$ cat config.mk
export PLATFORM = ihp-sg13g2
export DESIGN_NAME = regfile_onehot_wr
export DESIGN_NICKNAME = d
export VERILOG_FILES = /design/src/rtl/regfile_onehot_wr.sv
export SDC_FILE = /design/constraint.sdc
export NUM_CORES = 2
export LEC_CHECK = 0
export BUFFER_PORTS_ARGS = -buffer_cell sg13g2_buf_2
export CAP_MARGIN = 5
export CORE_MARGIN = 24
export CORE_UTILIZATION = 63
export DETAILED_ROUTE_END_ITERATION = 7
export PLACE_DENSITY = 0.86
export SLEW_MARGIN = 20
export SYNTH_ARGS = -nofsm -noshare
export SYNTH_HDL_FRONTEND = slang
export SYNTH_SLANG_ARGS = --single-unit
$ cat constraint.sdc
create_clock -name clock -period 2 [get_ports clock]
set_input_delay 0 -clock clock [delete_from_list [all_inputs] [get_ports clock]]
set_output_delay 0 -clock clock [all_outputs]
set_load 0.01 [all_outputs]
$ cat src/rtl/regfile_onehot_wr.sv
// 32-entry register file whose write port is a one-hot select from a 5-to-32 decoder.
// Two registered read ports with same-edge write bypass, and a sticky multi-hot error flag.
module regfile_onehot_wr #(
  parameter int WIDTH   = 32,
  parameter bit R0_ZERO = 1'b1
) (
  input  logic             clock,
  input  logic             reset,
  input  logic [31:0]      ld,
  input  logic [WIDTH-1:0] pw,
  input  logic [4:0]       ra,
  input  logic [4:0]       rb,
  input  logic             re,
  output logic [WIDTH-1:0] pa,
  output logic [WIDTH-1:0] pb,
  output logic             valid,
  output logic             wr_err,
  output logic [7:0]       wr_cnt
);

  logic [WIDTH-1:0] regs [32];
  logic             multi_hot;
  logic             one_hot;
  logic [31:0]      wr_sel;
  logic [WIDTH-1:0] rd_a;
  logic [WIDTH-1:0] rd_b;

  // x & (x-1) clears the lowest set bit, so a non-zero result means two or more bits are set.
  always_comb begin
    multi_hot = (ld & (ld - 32'd1)) != 32'd0;
    one_hot   = (ld != 32'd0) && !multi_hot;
    wr_sel    = one_hot ? ld : 32'd0;
    if (R0_ZERO) wr_sel[0] = 1'b0;
  end

  // Effective read value: a legal write to the same index wins over the stored word.
  always_comb begin
    rd_a = wr_sel[ra] ? pw : regs[ra];
    rd_b = wr_sel[rb] ? pw : regs[rb];
    if (R0_ZERO && ra == 5'd0) rd_a = '0;
    if (R0_ZERO && rb == 5'd0) rd_b = '0;
  end

  // NOTE: the register array is cleared on reset because the block guarantees every
  // entry reads 0 afterwards; this costs a reset net on each flop, so no RAM macro.
  always_ff @(posedge clock) begin
    if (reset) begin
      for (int i = 0; i < 32; i++) regs[i] <= '0;
      pa     <= '0;
      pb     <= '0;
      valid  <= 1'b0;
      wr_err <= 1'b0;
      wr_cnt <= 8'd0;
    end else begin
      // NOTE: non-blocking assignments keep every read in this block seeing pre-edge state.
      for (int i = 0; i < 32; i++) begin
        if (wr_sel[i]) regs[i] <= pw;
      end
      if (|wr_sel && wr_cnt != 8'hFF) wr_cnt <= wr_cnt + 8'd1;
      if (multi_hot) wr_err <= 1'b1;
      if (re) begin
        pa    <= rd_a;
        pb    <= rd_b;
        valid <= 1'b1;
      end else begin
        valid <= 1'b0;
      end
    end
  end

endmodule

$ cat ihp-sg13g2_excerpts/config.mk
# Some lines of ihp-sg13g2/config.mk
# The design's config.mk overrides what is set with ?=.
export DONT_USE_CELLS += \
sg13g2_lgcp_1 \
sg13g2_sighold \
sg13g2_slgcp_1 \
sg13g2_dfrbp_2
export CORE_MARGIN ?= 17.5
export PLACE_DENSITY ?= 0.65
export MIN_ROUTING_LAYER    ?= Metal2
export MAX_ROUTING_LAYER    ?= Metal5
$ cat ihp-sg13g2_excerpts/tech.lef
# Some lines of ihp-sg13g2/lef/sg13g2_tech.lef
LAYER Metal1
  TYPE ROUTING ;
  DIRECTION HORIZONTAL ;
  PITCH 0.42 ;
  WIDTH 0.16 ;
END Metal1
LAYER Metal2
  TYPE ROUTING ;
  DIRECTION VERTICAL ;
  PITCH 0.48 ;
  WIDTH 0.20 ;
END Metal2
LAYER Metal3
  TYPE ROUTING ;
  DIRECTION HORIZONTAL ;
  PITCH 0.42 ;
  WIDTH 0.20 ;
END Metal3
LAYER Metal4
  TYPE ROUTING ;
  DIRECTION VERTICAL ;
  PITCH 0.48 ;
  WIDTH 0.20 ;
END Metal4
LAYER Metal5
  TYPE ROUTING ;
  DIRECTION HORIZONTAL ;
  PITCH 0.42 ;
  WIDTH 0.20 ;
END Metal5
# Some lines of ihp-sg13g2/lef/sg13g2_stdcell.lef
SITE CoreSite
  CLASS CORE ;
  SIZE 0.48 BY 3.78 ;
END CoreSite
$ cat ihp-sg13g2_excerpts/setRC.tcl
# Some lines of ihp-sg13g2/setRC.tcl
# Resistance in kohm and capacitance in pF, per um of wire. Final timing uses extracted values instead.
set_layer_rc -layer Metal2 -resistance 2.53519E-03 -capacitance 1.69121E-04
set_layer_rc -layer Metal3 -resistance 1.54329E-03 -capacitance 1.82832E-04
set_layer_rc -layer Metal4 -resistance 6.31424E-04 -capacitance 1.66454E-04
set_layer_rc -layer Metal5 -resistance 6.84051E-04 -capacitance 8.57431E-05
set_wire_rc -signal -resistance 2.07259E-03 -capacitance 1.73072E-04
set_wire_rc -clock -resistance 2.48603E-03 -capacitance 1.44812E-04
$ cat ihp-sg13g2_excerpts/cells.lib
/* An excerpt, not the whole library; the values are those that the flow read. Cells: for some kinds
   of gate, the type with the most total area after synthesis. Some cells of the worst setup path
   after synthesis are included. Some of that path's arcs have their delay table, with only the
   index points near the path's slews and loads. Of an arc's conditions, only those that set its
   delay on the path are kept. Further tables are examples, with their first few index points only.
   Everything else is left out. */
/* ihp-sg13g2/lib/sg13g2_stdcell_typ_1p20V_25C.lib */
library (sg13g2_stdcell_typ_1p20V_25C) {
  delay_model : table_lookup;
  capacitive_load_unit (1,pf);
  leakage_power_unit : "1pW";
  time_unit : "1ns";
  voltage_unit : "1V";
  nom_temperature : 25;
  nom_voltage : 1.2;
  operating_conditions (sg13g2_stdcell_typ_1p20V_25C) {
    process : 1;
    temperature : 25;
    voltage : 1.2;
  }
  lu_table_template (TIMING_DELAY_7x7ds1) {
    variable_1 : input_net_transition;
    variable_2 : total_output_net_capacitance;
  }
  power_lut_template (passive_POWER_7x1ds1) {
    variable_1 : input_transition_time;
  }
  cell (sg13g2_a21oi_1) {
    area : 9.072;
    cell_leakage_power : 114.477;
    pin (Y) {
      direction : "output";
      function : "!((A1*A2)+B1)";
    }
    pin (A1) {
      direction : "input";
      capacitance : 0.00301392;
    }
    pin (A2) {
      direction : "input";
      capacitance : 0.00304949;
    }
    pin (B1) {
      direction : "input";
      capacitance : 0.00287829;
    }
  }
  cell (sg13g2_a221oi_1) {
    area : 14.5152;
    pin (Y) {
      direction : "output";
      function : "!((A1*A2)+(B1*B2)+C1)";
      timing () {
        related_pin : "B1";
        timing_sense : negative_unate;
        timing_type : combinational;
        when : "(A1 * !A2 * B2 * !C1)";
        cell_rise (TIMING_DELAY_7x7ds1) {
          index_1 ("0.0186, 0.0966, 0.174");
          index_2 ("0.001, 0.0234");
          values ( \
            "0.0954356, 0.296232", \
            "0.122105, 0.32595", \
            "0.141586, 0.351917" \
          );
        }
      }
    }
    pin (A1) {
      direction : "input";
      capacitance : 0.00296655;
    }
    pin (A2) {
      direction : "input";
      capacitance : 0.00300247;
    }
    pin (B1) {
      direction : "input";
      capacitance : 0.00292453;
    }
    pin (B2) {
      direction : "input";
      capacitance : 0.00302059;
    }
    pin (C1) {
      direction : "input";
      capacitance : 0.0028559;
    }
  }
  cell (sg13g2_buf_1) {
    area : 7.2576;
    pin (X) {
      direction : "output";
      function : "A";
      timing () {
        related_pin : "A";
        timing_sense : positive_unate;
        timing_type : combinational;
        cell_fall (TIMING_DELAY_7x7ds1) {
          index_1 ("0.0186, 0.0966");
          index_2 ("0.001, 0.0234");
          values ( \
            "0.0526983, 0.107891", \
            "0.0854813, 0.142136" \
          );
        }
      }
    }
    pin (A) {
      direction : "input";
      capacitance : 0.00226339;
    }
  }
  cell (sg13g2_dfrbpq_1) {
    area : 48.9888;
    cell_leakage_power : 510.516;
    pin (Q) {
      direction : "output";
      function : "IQ";
    }
    pin (CLK) {
      direction : "input";
      capacitance : 0.00276968;
      internal_power () {
        rise_power (passive_POWER_7x1ds1) {
          index_1 ("0.0186, 0.0966");
          values ( \
            "0.0110468, 0.0106605" \
          );
        }
      }
    }
    pin (D) {
      direction : "input";
      capacitance : 0.00141962;
    }
    pin (RESET_B) {
      direction : "input";
      capacitance : 0.00508666;
    }
    ff (IQ,IQN) {
      clear : "RESET_B'";
      clocked_on : "CLK";
      next_state : "D";
    }
  }
  cell (sg13g2_mux2_1) {
    area : 18.144;
    pin (X) {
      direction : "output";
      function : "(!S*A0)+(S*A1)";
      timing () {
        related_pin : "S";
        timing_sense : positive_unate;
        timing_type : combinational;
        when : "(!A0 * A1)";
        cell_fall (TIMING_DELAY_7x7ds1) {
          index_1 ("0.0186, 0.0966");
          index_2 ("0.001, 0.0234, 0.039");
          values ( \
            "0.108231, 0.174103, 0.210186", \
            "0.13872, 0.20482, 0.241274" \
          );
        }
      }
    }
    pin (A0) {
      direction : "input";
      capacitance : 0.00278055;
    }
    pin (A1) {
      direction : "input";
      capacitance : 0.00288461;
    }
    pin (S) {
      direction : "input";
      capacitance : 0.00505031;
    }
  }
  cell (sg13g2_mux4_1) {
    area : 38.1024;
    cell_leakage_power : 464.975;
    pin (X) {
      direction : "output";
      function : "(A0*(!S0*!S1))+(A1*(S0*!S1))+(A2*(!S0*S1))+(A3*(S0*S1))";
    }
    pin (A0) {
      direction : "input";
      capacitance : 0.0027824;
    }
    pin (A1) {
      direction : "input";
      capacitance : 0.00275974;
    }
    pin (A2) {
      direction : "input";
      capacitance : 0.00278105;
    }
    pin (A3) {
      direction : "input";
      capacitance : 0.00284281;
    }
    pin (S0) {
      direction : "input";
      capacitance : 0.00824878;
    }
    pin (S1) {
      direction : "input";
      capacitance : 0.00501805;
    }
  }
  cell (sg13g2_nand2_1) {
    area : 7.2576;
    cell_leakage_power : 81.2456;
    pin (Y) {
      direction : "output";
      function : "!(A*B)";
    }
    pin (A) {
      direction : "input";
      capacitance : 0.00288593;
    }
    pin (B) {
      direction : "input";
      capacitance : 0.00297812;
    }
  }
  cell (sg13g2_nand3_1) {
    area : 9.072;
    pin (Y) {
      direction : "output";
      function : "!(A*B*C)";
      timing () {
        related_pin : "B";
        timing_sense : negative_unate;
        timing_type : combinational;
        cell_fall (TIMING_DELAY_7x7ds1) {
          index_1 ("0.0186, 0.0966, 0.174");
          index_2 ("0.001, 0.0234");
          values ( \
            "0.0533148, 0.188643", \
            "0.0793009, 0.223065", \
            "0.0964369, 0.254611" \
          );
        }
      }
    }
    pin (A) {
      direction : "input";
      capacitance : 0.00287977;
    }
    pin (B) {
      direction : "input";
      capacitance : 0.00300949;
    }
    pin (C) {
      direction : "input";
      capacitance : 0.00297917;
    }
  }
  cell (sg13g2_nor3_2) {
    area : 16.3296;
    pin (Y) {
      direction : "output";
      function : "!(A+B+C)";
      timing () {
        related_pin : "C";
        timing_sense : negative_unate;
        timing_type : combinational;
        cell_rise (TIMING_DELAY_7x7ds1) {
          index_1 ("0.0186, 0.0966");
          index_2 ("0.001, 0.0468, 0.078");
          values ( \
            "0.0462979, 0.253526, 0.390759", \
            "0.0695274, 0.282839, 0.420789" \
          );
        }
      }
    }
    pin (A) {
      direction : "input";
      capacitance : 0.00575969;
    }
    pin (B) {
      direction : "input";
      capacitance : 0.0057518;
    }
    pin (C) {
      direction : "input";
      capacitance : 0.00557185;
    }
  }
  cell (sg13g2_o21ai_1) {
    area : 9.072;
    pin (Y) {
      direction : "output";
      function : "!((A1+A2)*B1)";
      timing () {
        related_pin : "A1";
        timing_sense : negative_unate;
        timing_type : combinational;
        cell_rise (TIMING_DELAY_7x7ds1) {
          index_1 ("0.0186, 0.0966");
          index_2 ("0.001, 0.0234");
          values ( \
            "0.0668415, 0.223627", \
            "0.0953483, 0.256032" \
          );
        }
      }
    }
    pin (A1) {
      direction : "input";
      capacitance : 0.00337155;
    }
    pin (A2) {
      direction : "input";
      capacitance : 0.0033406;
    }
    pin (B1) {
      direction : "input";
      capacitance : 0.00320963;
    }
  }
  cell (sg13g2_or3_1) {
    area : 12.7008;
    pin (X) {
      direction : "output";
      function : "(A+B+C)";
      timing () {
        related_pin : "A";
        timing_sense : positive_unate;
        timing_type : combinational;
        cell_fall (TIMING_DELAY_7x7ds1) {
          index_1 ("0.0186, 0.0966");
          index_2 ("0.001, 0.0234");
          values ( \
            "0.132965, 0.207909", \
            "0.159973, 0.235072" \
          );
        }
      }
    }
    pin (A) {
      direction : "input";
      capacitance : 0.00259423;
    }
    pin (B) {
      direction : "input";
      capacitance : 0.00252763;
    }
    pin (C) {
      direction : "input";
      capacitance : 0.00240308;
    }
  }
}
==> Use of the excerpt's cells after synthesis <==
{ "synth_cells_by_type": {"columns": ["cell", "count", "area_um2"], "rows": [
  ["dfrbpq_1", 1066, 52222.1],
  ["mux4_1", 587, 22366.1],
  ["nand2_1", 2026, 14703.9],
  ["a21oi_1", 1009, 9153.6],
  ["buf_1", 328, 2380.5],
  ["mux2_1", 111, 2014.0],
  ["o21ai_1", 148, 1342.7],
  ["a221oi_1", 38, 551.6],
  ["or3_1", 12, 152.4],
  ["nor3_2", 4, 65.3],
  ["nand3_1", 5, 45.4],
  ["types not in the excerpt (24)", 926, 11021.6],
  ["total", 6260, 116019.1]
]} }

==> Worst setup path after synthesis, arc by arc <==
OpenSTA, ideal clock, no wires.
{ "synth_path_start": {"kind": "input to register", "input_arrival_ns": 0.0000} }
{ "synth_path_arcs": {"columns": ["cell", "arc", "edges", "input_slew_ns", "fanout", "output_load_pF", "arc_delay_ns", "out_arrival_ns"], "rows": [
  ["buf_4", "A -> X", "fall -> fall", 0.0000, 7, 0.0198, 0.0665, 0.0665],
  ["or3_1", "A -> X", "fall -> fall", 0.0295, 1, 0.0036, 0.1452, 0.2117],
  ["buf_4", "A -> X", "fall -> fall", 0.0360, 7, 0.0231, 0.0862, 0.2979],
  ["or2_1", "A -> X", "fall -> fall", 0.0330, 1, 0.0022, 0.1017, 0.3996],
  ["buf_1", "A -> X", "fall -> fall", 0.0261, 3, 0.0117, 0.0823, 0.4819],
  ["or3_1", "A -> X", "fall -> fall", 0.0457, 2, 0.0061, 0.1594, 0.6412],
  ["o21ai_1", "A1 -> Y", "fall -> rise", 0.0437, 2, 0.0062, 0.1128, 0.7541],
  ["nand3_1", "B -> Y", "rise -> fall", 0.1022, 1, 0.0026, 0.0907, 0.8448],
  ["buf_2", "A -> X", "fall -> fall", 0.0558, 5, 0.0219, 0.1067, 0.9516],
  ["nor3_2", "C -> Y", "fall -> rise", 0.0469, 1, 0.0087, 0.0900, 1.0415],
  ["buf_8", "A -> X", "rise -> rise", 0.0985, 7, 0.0519, 0.1145, 1.1561],
  ["a21oi_2", "A1 -> Y", "rise -> fall", 0.0421, 1, 0.0084, 0.0609, 1.2170],
  ["buf_8", "A -> X", "fall -> fall", 0.0483, 6, 0.0653, 0.1000, 1.3170],
  ["buf_16", "A -> X", "fall -> fall", 0.0405, 10, 0.0500, 0.0823, 1.3992],
  ["mux2_1", "S -> X", "fall -> fall", 0.0260, 1, 0.0029, 0.1168, 1.5160],
  ["a221oi_1", "B1 -> Y", "fall -> rise", 0.0361, 1, 0.0014, 0.1051, 1.6211]
]} }
{ "synth_capture": {"t_arrival_ns": 1.6211, "required_ns": 1.8610, "path_slack_ns": 0.2399} }

==> impl_metrics.json <==
{
  "status": "complete, but fails checks",
  "violations": "max-fanout violations, negative setup slack",
  "netSwitchingPower_mw": 9.06,
  "fin_nets": 8189,
  "grt_pass1_wl_mm": 510,
  "start_util_pct": 63.9,
  "dieArea_um2": 228000,
  "cts_inserted_buffers": 183,
  "synth-xor-area-share_pct": 0.0125,
  "dp_cells": 7886,
  "num_tap_cells": 0,
  "htreeDepth": 5,
  "power_mw": 53.6,
  "vias_per_cell": 7.70,
  "syn-instance-count": 6260,
  "min_path_type": "in -> reg",
  "yosysUniqueCellTypes": 35,
  "yosysSeqAreaShare_pct": 45.0,
  "clk_pin_slew_worst_paths_ps": 30,
  "slew_viol_final": 0,
  "final_common_cell": "nand2_1",
  "final_cell_mix": "nand2_1, dfrbpq_1, tiehi, a21oi_1, buf_1",
  "cp-end-kind": "flip-flop",
  "finalSetupViolations": 2,
  "hold_viol": 0,
  "skew_ps": 21.1,
  "area_delta_synth_final_pct": 21.4,
  "required_ps": 2300,
  "drc_errors": 0,
  "yosys-mux-area-fraction_pct": 21.0,
  "gp_congestion": 0.583,
  "routedWlPerCell_um": 43.9,
  "rows": 112,
  "worst_pin_slew_ps": 725,
  "slowest_delay_ps": 390,
  "core_area_um2": 182000,
  "synth_area_per_cell_um2": 18.5,
  "clock_latency_ps": 430,
  "drv_cap": 0,
  "drt_pass1_iterations": 6,
  "final.min_clock_period_ps": 2050,
  "synth_comb_area_leader": "multiplexers",
  "path_cells": "buf_2, or3_2, or2_1, o21ai_1, and4_1, nand2_1, nor3_2, buf_4, buf_8, and2_1, buf_8, buf_8, nand2_1, a21oi_1, dlygate4sd3_1",
  "hpwlAfterDp_mm": 243,
  "synth_top_cell_by_area": "dfrbpq_1",
  "clock_path_buffers": 4,
  "drv_fanout": 1,
  "ant_nets": 0,
  "seqPwrFrac_pct": 54.2,
  "grt_pass1_vias": 58300,
  "layout_setup_ws_ps": -49.2,
  "synth.cell_area_um2": 116000,
  "cts-root-buf": "buf_16",
  "cts_tree": "done",
  "yosys_warnings": 1,
  "gr-total-overflow": 0,
  "r2r_slack_ps": 400,
  "routed_wl_mm": 356,
  "p_leak_nw": 3800,
  "grt_usage_pct": 19.5,
  "max_freq_mhz": 488,
  "cts_sinks": 1066,
  "arrival_ps": 2350,
  "dieHeight_um": 477,
  "crit_fanout": 6,
  "instances_no_fill": 8119,
  "yosysTopAreaCellShare_pct": 45.0,
  "synthSimpleGateAreaFrac_pct": 15.2,
  "path_class": "in -> reg",
  "worst_setup_path_start_kind": "primary input",
  "fin_crit_sh_pct": 102,
  "ys_seq_elements": 1066,
  "utilization_pct": 77.5,
  "route.vias.total": 62500,
  "io_buffers": 150,
  "io_pins": 151,
  "die_x_um": 477,
  "relSlewSlack_pct": 71.1,
  "synth_compound_area_share_pct": 10.2,
  "pwr-share-clk_pct": 39.2,
  "drive_above_1_share_pct": 11.6,
  "p_int_mw": 44.5,
  "drt_iter0_drc": 8360,
  "cp_slowest_cell": "dlygate4sd3_1",
  "pwr-share-comb_pct": 6.6,
  "ir_drop_mv": 19.9,
  "grt_max_degree": 17,
  "crit_top_cell": "buf_8",
  "antenna_found_initial": 3,
  "p_sw_share_pct": 16.9,
  "power_density_nw_per_um2": 380,
  "synth.area.top_cells": "dfrbpq_1, mux4_1, nand2_1, a21oi_1, buf_8"
}
==> state kept, by name (all words and copies together) (netlist names) <==
signal	count
wr_err	1
regs	992
pb	32
valid	1
pa	32
wr_cnt	8
==> area by class of cell <==
class	instances	area, µm²
fill	6002	40800
multi-input combinational	4289	53900
tie	1066	7740
antenna	2	10.9
clock buffer	190	8620
sequential	1066	52200
timing repair buffer	1373	17600
inverter	133	724
==> synth_stat cells <==
cell type / instances
nand2_1: 2026
dfrbpq_1: 1066
a21oi_1: 1009
mux4_1: 587
buf_1: 328
buf_4: 166
buf_2: 154
o21ai_1: 148
inv_1: 133
buf_8: 120
mux2_1: 111
nor3_1: 77
a22oi_1: 72
nand2b_1: 66
a221oi_1: 38
and3_1: 36
and2_1: 33
nor2_1: 16
or2_1: 12
or3_1: 12
nor2b_1: 10
nand4_1: 8
nand3_1: 5
nor4_1: 5
nor3_2: 4
nor4_2: 4
buf_16: 3
or4_1: 3
and4_1: 2
a21o_1: 1
a21oi_2: 1
nand2_2: 1
nand3b_1: 1
tiehi: 1
xor2_1: 1
==> timing repair <==
action                                  in CTS  in global routing
endpoints found under the setup margin       0                  2
hold buffers                                39                  0
setup buffers                                0                  2
resized for setup                            0                  3
endpoints found under the hold margin      401                  0
==> routing by layer <==
| layer | vias up | GRT usage (%) | routed length [µm] | share of wire [%] |
|---|---|---|---|---|
| Metal1 | 25900 | - | - | - |
| Metal2 | 29400 | 46.3 | 149000 | 42 |
| Metal3 | 6794 | 27.4 | 140000 | 39 |
| Metal4 | 387 | 6.06 | 62200 | 17 |
| Metal5 | - | 0.699 | 5310 | 1.5 |
==> power groups by stage <==
stage          registers, mW  clock network (mW)  logic (mW)
4_1_cts                 29.0                20.7        3.34
3_3_place_gp            29.3                   0        3.18
6_report                29.0                21.0        3.53
3_5_place_dp            29.3                   0        3.23
5_1_grt                 29.0                21.5        3.63
2_1_floorplan           29.2                   0        2.39
==> path summary, 6_finish.rpt <==
check               from      endpoint  cells after the start
min               ld[28]   regs[28][0]                      5
max                ld[8]  regs[16][23]                     15
min reg2reg  regs[4][10]   regs[4][10]                      2
max reg2reg   regs[3][8]         pb[8]                      8
==> stage by stage <==
stage                     instance area, µm²  TNS, ps  hold WS (ps)  setup WS [ps]
final                                 141000    -50.0          97.7          -49.2
after global placement                132000    -1940           202          -50.4
after floorplan                       124000        0           162            240
after CTS                             141000        0          1.57           85.1
after detailed placement              132000   -50170           202           -239
after global routing                  141000    -24.1          30.0          -24.1
==> worst max-delay path, delay by kind of cell <==
| family | cells | cell delay, ps |
|---|---|---|
| simple gates | 7 | 1170 |
| buf+inv | 6 | 910 |
| compound gates | 2 | 270 |
==> kinds of logic after synthesis <==
| kind of cell | Yosys count |
|---|---|
| other | 1 |
| multiplexers | 698 |
| AO/OA/AOI/OAI | 1269 |
| AND/OR/NAND/NOR | 2321 |
| flip-flops | 1066 |
| XOR/XNOR | 1 |
| buffers and inverters | 904 |
Note: power is estimated with default switching activity, not from simulation.
